<file path="config.mk">
export PLATFORM = ihp-sg13g2
export DESIGN_NAME = usreg_link_ctrl
export DESIGN_NICKNAME = d
export VERILOG_FILES = /design/src/rtl/usreg_pkg.sv /design/src/rtl/usreg_core.sv /design/src/rtl/usreg_link_ctrl.sv
export SDC_FILE = /design/constraint.sdc
export NUM_CORES = 1
export LEC_CHECK = 0
export ABC_AREA = 0
export ABC_CLOCK_PERIOD_IN_PS = 800
export BUFFER_PORTS_ARGS = -buffer_cell sg13g2_buf_4
export CAP_MARGIN = 30
export CORE_AREA = 20 20 83 86
export CTS_CLUSTER_DIAMETER = 100
export CTS_CLUSTER_SIZE = 8
export DETAILED_ROUTE_END_ITERATION = 16
export DIE_AREA = 0 0 103 106
export PLACE_DENSITY = 0.7
export SLEW_MARGIN = 40
export SYNTH_ARGS = -nofsm -noshare
export SYNTH_HDL_FRONTEND = slang
export SYNTH_SLANG_ARGS = --single-unit
</file>
<file path="constraint.sdc">
create_clock -name clk -period 0.8 [get_ports clk]
set_input_delay 0.16 -clock clk [delete_from_list [all_inputs] [get_ports clk]]
set_output_delay 0.16 -clock clk [all_outputs]
set_load 0.01 [all_outputs]
</file>
<file path="src/rtl/usreg_pkg.sv">
// Shared types and register-select encodings for the universal shift-register link controller.
package usreg_pkg;

    typedef enum logic [1:0] {
        IDLE     = 2'd0,
        TX_SHIFT = 2'd1,
        RX_SHIFT = 2'd2,
        RX_HOLD  = 2'd3
    } state_t;

    typedef enum logic {
        GRANT_TX = 1'b0,
        GRANT_RX = 1'b1
    } grant_t;

    localparam logic [1:0] SEL_HOLD = 2'b00;
    localparam logic [1:0] SEL_SHR  = 2'b01;
    localparam logic [1:0] SEL_SHL  = 2'b10;
    localparam logic [1:0] SEL_LOAD = 2'b11;

    // MSB-first traffic moves toward the MSB end, LSB-first toward the LSB end.
    function automatic logic [1:0] shift_sel(input logic msb1st);
        return msb1st ? SEL_SHL : SEL_SHR;
    endfunction

endpackage

</file>
<file path="src/rtl/usreg_core.sv">
// Parameterized universal shift register: hold, shift right, shift left, parallel load.
module usreg_core
    import usreg_pkg::*;
#(
    parameter int WIDTH = 4
) (
    input  logic             clk,
    input  logic             rst_n,
    input  logic [1:0]       sel,
    input  logic [WIDTH-1:0] data_in,
    input  logic             serial_in,
    output logic [WIDTH-1:0] q
);

    logic [WIDTH-1:0] q_q;
    logic [WIDTH-1:0] q_d;

    // Next register contents selected by the operation code
    always_comb begin
        q_d = q_q;
        case (sel)
            SEL_HOLD: q_d = q_q;
            SEL_SHR:  q_d = {serial_in, q_q[WIDTH-1:1]};
            SEL_SHL:  q_d = {q_q[WIDTH-2:0], serial_in};
            SEL_LOAD: q_d = data_in;
            default:  q_d = q_q;
        endcase
    end

    // Register storage
    always_ff @(posedge clk or negedge rst_n) begin
        if (!rst_n) begin
            q_q <= '0;
        end else begin
            q_q <= q_d;
        end
    end

    assign q = q_q;

endmodule

</file>
<file path="src/rtl/usreg_link_ctrl.sv">
// TX/RX sequencer and round-robin arbiter sharing one universal shift register
// between a bus-side word interface and a serial pin pair.
module usreg_link_ctrl
    import usreg_pkg::*;
#(
    parameter int WIDTH = 4,
    parameter int CNT_W = 3
) (
    input  logic             clk,
    input  logic             rst_n,
    input  logic             ser_en,
    input  logic             tx_valid,
    output logic             tx_ready,
    input  logic [WIDTH-1:0] tx_data,
    input  logic             tx_msb1st,
    output logic             ser_out,
    output logic             tx_done,
    input  logic             rx_req,
    input  logic             rx_msb1st,
    input  logic             ser_in,
    output logic             rx_valid,
    input  logic             rx_ready,
    output logic [WIDTH-1:0] rx_data,
    output logic             busy
);

    localparam logic [CNT_W-1:0] CNT_LAST = CNT_W'(WIDTH);
    localparam logic [CNT_W-1:0] CNT_ONE  = CNT_W'(1);

    state_t           state_q, state_d;
    logic [CNT_W-1:0] bit_cnt_q, bit_cnt_d;
    logic [CNT_W-1:0] cnt_inc_s;
    logic             msb_q, msb_d;
    grant_t           last_grant_q, last_grant_d;
    logic             tx_done_q, tx_done_d;
    logic             rx_valid_q;
    logic             busy_q;
    logic             tx_grant_s;
    logic             tx_ready_s;
    logic [1:0]       sel_s;
    logic             core_ser_in_s;
    logic             ser_out_s;
    logic [WIDTH-1:0] reg_q_s;

    usreg_core #(.WIDTH(WIDTH)) u_core (
        .clk       (clk),
        .rst_n     (rst_n),
        .sel       (sel_s),
        .data_in   (tx_data),
        .serial_in (core_ser_in_s),
        .q         (reg_q_s)
    );

    assign cnt_inc_s = bit_cnt_q + CNT_ONE;

    // Next state, register operation and arbitration
    always_comb begin
        state_d      = state_q;
        bit_cnt_d    = bit_cnt_q;
        msb_d        = msb_q;
        last_grant_d = last_grant_q;
        tx_done_d    = 1'b0;
        tx_ready_s   = 1'b0;
        sel_s        = SEL_HOLD;
        // On a tie, the side that was not served last wins
        tx_grant_s   = tx_valid && (!rx_req || (last_grant_q == GRANT_RX));
        case (state_q)
            IDLE: begin
                if (tx_grant_s) begin
                    tx_ready_s   = 1'b1;
                    sel_s        = SEL_LOAD;
                    msb_d        = tx_msb1st;
                    bit_cnt_d    = '0;
                    last_grant_d = GRANT_TX;
                    state_d      = TX_SHIFT;
                end else if (rx_req) begin
                    msb_d        = rx_msb1st;
                    bit_cnt_d    = '0;
                    last_grant_d = GRANT_RX;
                    state_d      = RX_SHIFT;
                end else begin
                    sel_s = SEL_HOLD;
                end
            end
            TX_SHIFT: begin
                if (ser_en) begin
                    sel_s     = shift_sel(msb_q);
                    bit_cnt_d = cnt_inc_s;
                    if (cnt_inc_s == CNT_LAST) begin
                        state_d   = IDLE;
                        tx_done_d = 1'b1;
                    end else begin
                        state_d = TX_SHIFT;
                    end
                end else begin
                    sel_s = SEL_HOLD;
                end
            end
            RX_SHIFT: begin
                if (ser_en) begin
                    sel_s     = shift_sel(msb_q);
                    bit_cnt_d = cnt_inc_s;
                    if (cnt_inc_s == CNT_LAST) begin
                        state_d = RX_HOLD;
                    end else begin
                        state_d = RX_SHIFT;
                    end
                end else begin
                    sel_s = SEL_HOLD;
                end
            end
            RX_HOLD: begin
                if (rx_ready) begin
                    state_d = IDLE;
                end else begin
                    state_d = RX_HOLD;
                end
            end
            default: begin
                state_d = IDLE;
            end
        endcase
    end

    // Outgoing words shift in zeros; only a receive takes the pin value
    always_comb begin
        if (state_q == RX_SHIFT) begin
            core_ser_in_s = ser_in;
        end else begin
            core_ser_in_s = 1'b0;
        end
    end

    // Serial output taps the end of the register that leaves first
    always_comb begin
        if (state_q == TX_SHIFT) begin
            ser_out_s = msb_q ? reg_q_s[WIDTH-1] : reg_q_s[0];
        end else begin
            ser_out_s = 1'b0;
        end
    end

    // Controller state and registered status decodes
    always_ff @(posedge clk or negedge rst_n) begin
        if (!rst_n) begin
            state_q      <= IDLE;
            bit_cnt_q    <= '0;
            msb_q        <= 1'b0;
            last_grant_q <= GRANT_RX;
            tx_done_q    <= 1'b0;
            rx_valid_q   <= 1'b0;
            busy_q       <= 1'b0;
        end else begin
            state_q      <= state_d;
            bit_cnt_q    <= bit_cnt_d;
            msb_q        <= msb_d;
            last_grant_q <= last_grant_d;
            tx_done_q    <= tx_done_d;
            rx_valid_q   <= (state_d == RX_HOLD);
            busy_q       <= (state_d != IDLE);
        end
    end

    assign tx_ready = tx_ready_s;
    assign ser_out  = ser_out_s;
    assign tx_done  = tx_done_q;
    assign rx_valid = rx_valid_q;
    assign rx_data  = reg_q_s;
    assign busy     = busy_q;

endmodule
</file>
==> results of run 1 <==
[final cells by class]
| class | instances | area (µm²) |
|---|---|---|
| Timing Repair Buffer | 51 | 722 |
| Clock buffer | 4 | 34.5 |
| Multi-Input combinational cell | 76 | 806 |
| Inverter | 11 | 65.3 |
| Fill cell | 202 | 1450 |
| Sequential cell | 14 | 695 |
[flip-flops by register name (all words and copies together) (netlist names)]
| signal | flops |
|---|---|
| bit_cnt_q | 3 |
| busy | 1 |
| last_grant_q | 1 |
| msb_q | 1 |
| rx_valid | 1 |
| state_q | 2 |
| tx_done | 1 |
| u_core.q | 4 |
[logic make-up after synthesis]
logic type / count (synthesis) / share of synthesized area
AO/OA/AOI/OAI: 27 / 0.177
buffers and inverters: 17 / 0.0842
flip-flops: 14 / 0.436
multiplexers: 6 / 0.0692
AND/OR/NAND/NOR: 43 / 0.233
[per-layer routing]
layer | global-route usage | vias to the layer above | share of wire
Metal1 | - | 482 | -
Metal4 | 0 | 0 | 0.025
Metal5 | 0 | - | 0
Metal3 | 0.0639 | 28 | 0.40
Metal2 | 0.135 | 412 | 0.57
[critical path: cells and delay by family (launching register included)]
kind / cells / cell delay (ns)
AOI/OAI and AO/OA: 1 / 0.08
buffers and inverters: 2 / 0.17
DFF: 1 / 0.22
and+or+nand+nor: 1 / 0.12
[power breakdown]
part | total, µW | internal, µW | switching (µW)
Combinational | 1980 | 1130 | 843
Clock | 241 | 89.7 | 151
Sequential | 1550 | 1370 | 179
Total | 3770 | 2600 | 1170
[final timing paths]
check,start,to,slack (ns),depth (start not counted)
setup / recovery,state_q[1]$_DFF_PN0_,ser_out,-0.13,4
hold / removal,rx_ready,state_q[1]$_DFF_PN0_,0.15,2
setup reg to reg,state_q[0]$_DFF_PN0_,u_core.q[1]$_DFFE_PN0N_,-0.13,6
hold reg to reg,u_core.q[0]$_DFFE_PN0N_,u_core.q[0]$_DFFE_PN0N_,0.35,2
max in group asynchronous,rst_n,u_core.q[2]$_DFFE_PN0N_,0.45,2
min in group asynchronous,rst_n,state_q[1]$_DFF_PN0_,0.19,1
[timing repair]
item	in CTS	in global routing
setup endpoints to repair	13	14
resized for setup	17	19
hold buffers	0	0
gates cloned	0	0
pin swaps	5	9
setup buffers	5	1
[stage by stage]
stage	cells	area (µm²)	hold WS (ns)	utilization	TNS, ns
final	156	2320	0.148	0.615	-0.858
after global routing	156	2320	0.148	0.615	-1.37
after CTS	155	2190	0.146	0.581	-0.916
after detailed placement	146	2030	0.323	0.537	-0.302
after global placement	146	2030	0.322	0.537	-0.186
after floorplan	107	1570	0.243	-	-0.0197
[Yosys cell counts]
cell type	instances	area, µm²
dfrbpq_1	14	686
nand2_1	12	87.1
inv_1	11	59.9
o21ai_1	11	99.8
nor2_1	9	65.3
a22oi_1	7	75.9
mux2_1	6	109
a21oi_1	5	45.4
a221oi_1	4	58.1
nand3_1	4	36.3
nor2b_1	4	36.3
nor3_1	4	36.3
buf_2	3	27.2
nand2b_1	3	27.2
and2_1	2	18.1
nand3b_1	2	25.4
buf_1	1	7.26
buf_4	1	14.5
buf_8	1	23.6
nand4_1	1	10.9
nor2_2	1	10.9
or3_1	1	12.7
[layout by cell type, fill, tap and decap left out, types with 3 or more instances in the layout]
cell type	count
a22oi_1	7
nor2_2	4
dfrbpq_1	9
buf_8	7
nor3_2	3
nor2b_1	3
mux2_1	6
a21oi_1	4
nand2_1	11
o21ai_1	11
nand3_1	4
buf_1	17
dfrbpq_2	5
buf_2	8
nor2_1	6
buf_4	21
a221oi_1	4
inv_1	10
==> flow_summary.ini, run 1 <==
[clock_network]
clock-sinks = 14
htreeDepth = 1
cts_tree = done
cts_buffers = 3
cts_buffer_depth = 2
clkLatencyLatePin_ns = 0.18
root_buffer = buf_2
path_clk_slew_ns = 0.08

[timing]
tightestPinTransition_ns = 0.153
timing.final.crit_share = 1.17
final_hold_viol_count = 0
fmax_mhz = 1070
drv_fanout = 0
setup-violations-final = 9
rsz0062_at_grt = yes
fin_ws_ns = -0.132
drv_slew = 0
fin_skew_ns = 0.00195
period_minus_slack_ns = 0.932
slew_headroom = 0.939

[min_path]
hold_class = input port to flip-flop

[grt]
grt_max_degree = 9
grt_pass1_wl_mm = 5.57
grt_pass1_vias = 870
grt_usage = 0.0469
grt_overflow_total = 0
antenna_found_initial = 0

[power]
ir_drop_mv = 15.8
power_uw = 3770
p_per_area_nw_per_um2 = 1620
power.leakage_uw = 0.110

[placement]
pre_cts_ws_ns = -0.0722
place_congestion = 0.532
dpl.hpwl_mm = 2.73
portBuffers = 21

[route]
ant_nets = 0
firstDrtPassIters = 4
routedLengthmetal2_mm = 2.13
drc = 0
drtIter0Drc = 58
wl_metal3_mm = 1.51
via_per_inst = 5.91
wl_metal4_um = 94
num_vias = 922
routed_wl_mm = 3.74
wl_per_cell_um = 24.0

[floorplan]
io_pins = 22
die_area_um2 = 10900
die_height_um = 106
start_util = 0.417
core_area_um2 = 3770
tapCellCount = 0
fp.dieW_um = 103
core.rowCount = 16

[setup_path]
crit_slowest_cell = dfrbpq_2
slowest_delay_ns = 0.22
endpoint_kind = primary output
crit_required_ns = 0.64
cp-start-kind = flip-flop
crit_fanout = 4
crit_chain = buf_2, nand2b_2, a21oi_2, buf_8
crit_type = flip-flop to primary output
worst_ep_arrival_time_ns = 0.77

[logic_synthesis]
avgSynthCellArea_um2 = 14.7
synthDistinctLibCells = 22
syn-num-nets = 120
syn_area_um2 = 1570
ys_seq_area_frac = 0.436
yosysWarnings = 1
syn_inst = 107
ys_ff_latch = 14

[status]
status = complete, but fails checks
violations = negative setup slack

[finish]
area_delta_synth_final_pct = 47.6
diodes = 0
drive_gt1_frac = 0.353
final_net_count = 170

[job]
cap_viol_max_count = 0
No activity file was read; power rests on OpenSTA's default activity.
==> run 2, diff against run 1 <==
- CORE_AREA: 20 20 83 86 -> 18 18 81 84
- DIE_AREA: 0 0 103 106 -> 0 0 99 102
==> run 2 against run 1 <==
  * The flow still finishes with violations (negative setup slack)
  * Worst hold slack gained 0.0041 ns
  * Design area down 2.7%
  * Via count increased by 0.33%
  * Combinational power down 10%
  * Die area fell by 7.5%
  * Critical path depth grew 2
  * Global-route usage is 0.46 points higher
  * Clock-buffer cell count unchanged
  * Sequential power is essentially flat
  * Worst setup slack worse by 0.056 ns
  * Clock power fell by 5%
  * Critical path type unchanged
==> flow_summary.ini, run 2 (synthesized netlist as in run 1, its figures left out) <==
[clock_network]
cts_tree = done
root_buffer = buf_2
clock-sinks = 14
path_clk_slew_ns = 0.07
postCtsHoldBufs = 0
cts_buffer_depth = 2
clkLatencyLatePin_ns = 0.18
htreeDepth = 1
cts_buffers = 3

[power]
power_uw = 3550
ir_drop_mv = 11.2
power.leakage_uw = 0.125
p_per_area_nw_per_um2 = 1570

[finish]
drive_gt1_frac = 0.331
register_area_um2 = 695
multiInputGateArea_um2 = 784
n_fill_cell = 230
diodes = 0
final_net_count = 177
largest_reg_flops = 4
area_delta_synth_final_pct = 43.7
layout.cells.most_common_list = buf_1 (22), buf_4 (22), buf_2 (13)

[timing]
hold_slack_ns = 0.153
timing.final.crit_share = 1.24
rsz0062_at_grt = yes
slew_headroom = 0.946
drv_slew = 0
drv_fanout = 0
tightestPinTransition_ns = 0.136
period_minus_slack_ns = 0.989
fin_ws_ns = -0.189
fin_skew_ns = 0.00515
fmax_mhz = 1010
setup-violations-final = 12
final_hold_viol_count = 0

[grt]
grt_max_degree = 9
grt_pass1_wl_mm = 5.76
antenna_found_initial = 0
grt_overflow_total = 0
grt_pass1_vias = 936
grt_usage = 0.0515

[route]
firstDrtPassIters = 4
ant_nets = 0
routed_wl_mm = 3.54
routedLengthmetal2_mm = 1.96
wl_per_cell_um = 21.7
wl_metal3_mm = 1.47
wl_metal4_um = 117
num_vias = 925
via_per_inst = 5.67
drc = 0
drtIter0Drc = 56

[floorplan]
die_height_um = 102
core.rowCount = 17
core_area_um2 = 4010
tapCellCount = 0
fp.dieW_um = 99
start_util = 0.392
die_area_um2 = 10100
io_pins = 22

[setup_path]
endpoint_kind = primary output
worst_ep_arrival_time_ns = 0.83
cp-start-kind = flip-flop
crit_required_ns = 0.64
crit_fanout = 3
crit_type = flip-flop to primary output

[status]
status = complete, but fails checks
violations = negative setup slack

[min_path]
hold_class = input port to flip-flop

[placement]
dpl.hpwl_mm = 2.74
place_congestion = 0.504
portBuffers = 21

[job]
cap_viol_max_count = 0
## run 2: through the flow
step           instances  worst slack (ns)  setup TNS [ns]  area (µm²)   util
6_report             163            -0.189           -1.25        2260  0.564
5_1_grt              163            -0.273           -2.04        2260  0.564
4_1_cts              165            -0.161           -1.12        2240  0.559
3_5_place_dp         149           -0.0680          -0.442        2030  0.506
3_3_place_gp         149           -0.0430          -0.291        2030  0.506
2_1_floorplan        107          -0.00990         -0.0197        1570      -
## run 2: worst max-delay path: stages, from the launching register on
cell      delay [ns]
dfrbpq_2        0.21
nor2_2          0.06
nand3_1         0.10
buf_2           0.12
buf_8           0.08
inv_4           0.02
buf_8           0.06
## run 2: power breakdown
part	internal, µW	switching [µW]
logic	985	797
clock network	89.5	140
registers	1370	165
## run 2: what timing repair did
item,CTS,global route
setup endpoints to repair,13,16
resized for setup,16,11
setup buffers,13,1
pin swaps,4,3
## run 2: final timing paths
check	startpoint	to	slack, ns	depth (start not counted)
max	state_q[1]$_DFF_PN0_	tx_ready	-0.19	6
min	rx_ready	state_q[1]$_DFF_PN0_	0.15	2
max reg2reg	state_q[0]$_DFF_PN0_	u_core.q[0]$_DFFE_PN0N_	-0.18	7
min reg2reg	u_core.q[0]$_DFFE_PN0N_	u_core.q[0]$_DFFE_PN0N_	0.35	2
max in group asynchronous	rst_n	u_core.q[1]$_DFFE_PN0N_	0.44	2
min in group asynchronous	rst_n	last_grant_q$_DFFE_PN1P_	0.18	1
## run 2: cell type report
type,instances,area share
repair buffers,58,0.301
clock buffers,4,0.0152
inverters,11,0.0297
multi-input cells,76,0.347
flip-flops and latches,14,0.307
## run 2: metal layers
metal,track usage,share of wire,up-vias
Metal5,0,0,-
Metal3,0.0743,0.41,27
Metal1,-,-,494
Metal2,0.138,0.55,404
Metal4,0,0.033,0
==> run 3, diff against run 2 <==
- RECOVER_POWER: unset -> 50
==> run 3 against run 2 <==
  * The flow still finishes with violations (negative setup slack)
  * Worst setup slack got worse by 0.0012 ns
  * Sequential share of layout area is 0.12 points higher
  * Non-clock buffer count is the same
  * Critical path depth did not move
  * Sequential power is essentially flat
  * Worst hold slack worse by 0.0011 ns
  * First-iteration DRC count unchanged
  * Clock power hardly changed
  * Fmax shrank 0.12%
  * Critical endpoint unchanged
  * Highest routed layer unchanged
==> flow_summary.ini, run 3 (synthesized netlist as in run 1, its figures left out) <==
[status]
status = complete, but fails checks
violations = negative setup slack

[job]
cap_viol_max_count = 0

[grt]
grt_usage = 0.0515
grt_overflow_total = 0
grt_pass1_wl_mm = 5.76
grt_max_degree = 9
grt_pass1_vias = 936
antenna_found_initial = 0

[power]
ir_drop_mv = 11.2
power.leakage_uw = 0.126
p_per_area_nw_per_um2 = 1580

[setup_path]
crit_type = flip-flop to primary output
rrSetupSlack_ns = -0.18
r2r_cells = 7
worst_ep_arrival_time_ns = 0.83
crit_slowest_cell = dfrbpq_2
slowest_delay_ns = 0.21
crit_fanout = 3
r2r_end = u_core.q[0]$_DFFE_PN0N_
crit_required_ns = 0.64
setup.worst_path.start = state_q[1]$_DFF_PN0_
cp-start-kind = flip-flop
endpoint_kind = primary output
path_common_cell = buf_8
r2r_start = state_q[0]$_DFF_PN0_
crit_chain = nor2_2, nand3_1, buf_2, buf_8, inv_4, buf_8

[route]
via_per_inst = 5.69
num_vias = 928
drc = 0
wl_per_cell_um = 21.8
drtIter0Drc = 56
firstDrtPassIters = 4
routed_wl_mm = 3.55
ant_nets = 0

[timing]
tightestPinTransition_ns = 0.183
rsz0062_at_grt = yes
fin_skew_ns = 0.00576
setup-violations-final = 12
fin_ws_ns = -0.190
drv_slew = 0
fmax_mhz = 1010
period_minus_slack_ns = 0.990
tns_ns = -1.26
drv_fanout = 0
timing.final.crit_share = 1.24
hold_slack_ns = 0.152
slew_headroom = 0.927
final_hold_viol_count = 0

[clock_network]
cts_buffers = 3
path_clk_slew_ns = 0.08
cts_buffer_depth = 2
postCtsHoldBufs = 0
clock-sinks = 14
root_buffer = buf_2
clkLatencyLatePin_ns = 0.18
htreeDepth = 1
cts_tree = done

[finish]
area_delta_synth_final_pct = 43.1
mostFrequentLayoutCell = buf_1
diodes = 0
largest_reg_flops = 4
final_net_count = 177
layout.cells.most_common_list = buf_1 (24), buf_4 (21), nand2_1 (12), buf_2 (12), o21ai_1 (11)
drive_gt1_frac = 0.319

[floorplan]
tapCellCount = 0
io_pins = 22
fp.dieW_um = 99
start_util = 0.392
core_area_um2 = 4010
die_height_um = 102
die_area_um2 = 10100
core.rowCount = 17

[placement]
dpl.hpwl_mm = 2.74
pre_cts_ws_ns = -0.0680
portBuffers = 21
place_congestion = 0.504

[min_path]
hold_class = input port to flip-flop
holdPathStages = 2
min_from = rx_ready
hold_end = state_q[1]$_DFF_PN0_
==> run 3: cell count changes in the layout (fill, tap and decap cells not counted) <==
cell,delta
buf_1,+2
buf_4,-1
buf_2,-1
==> run 3: worst max path at each step <==
stage,endpoint,slack [ns],depth (start not counted)
3_3_place_gp,u_core.q[0]$_DFFE_PN0N_,-0.04,7
5_1_grt,tx_ready,-0.27,6
4_1_cts,tx_ready,-0.16,6
6_report,tx_ready,-0.19,6
3_5_place_dp,u_core.q[0]$_DFFE_PN0N_,-0.07,7
2_1_floorplan,u_core.q[2]$_DFFE_PN0N_,-0.01,5
==> run 3: final cells by class <==
| cell class | count | area [µm²] |
|---|---|---|
| flip-flops and latches | 14 | 695 |
| multi-input cells | 76 | 784 |
| repair buffers | 58 | 671 |
| fillers | 230 | 1760 |
| inverters | 11 | 67.1 |
| clock buffers | 4 | 34.5 |
==> run 3: stage by stage <==
stage	area, µm²	total power, µW	utilization	std cells
6_report	2250	3550	0.562	163
5_1_grt	2250	3800	0.562	163
4_1_cts	2240	3480	0.559	165
3_5_place_dp	2030	3000	0.506	149
3_3_place_gp	2030	2940	0.506	149
2_1_floorplan	1570	2380	-	107
==> run 3: what timing repair did <==
item | in CTS | in global routing
gates resized for setup | 16 | 11
endpoints found under the setup margin | 13 | 16
setup buffers | 13 | 1
cloned | 0 | 0
pin swaps | 4 | 3
==> run 3: where the power goes <==
part / switching, µW / internal (µW) / total (µW)
Combinational: 797 / 982 / 1780
Clock: 142 / 89.6 / 231
Sequential: 166 / 1370 / 1540
==> run 3: per-layer routing <==
| layer | vias up | GRT usage | routed length (µm) |
|---|---|---|---|
| Metal2 | 406 | 0.138 | 1960 |
| Metal4 | 0 | 0 | 118 |
| Metal1 | 494 | - | - |
| Metal3 | 28 | 0.0743 | 1470 |
| Metal5 | - | 0 | 0 |
==> run 3: worst max-delay path: cells and delay by family (launching register included) <==
family | cells | cell delay (ns)
buffers and inverters | 4 | 0.28
DFF | 1 | 0.21
and+or+nand+nor | 2 | 0.17
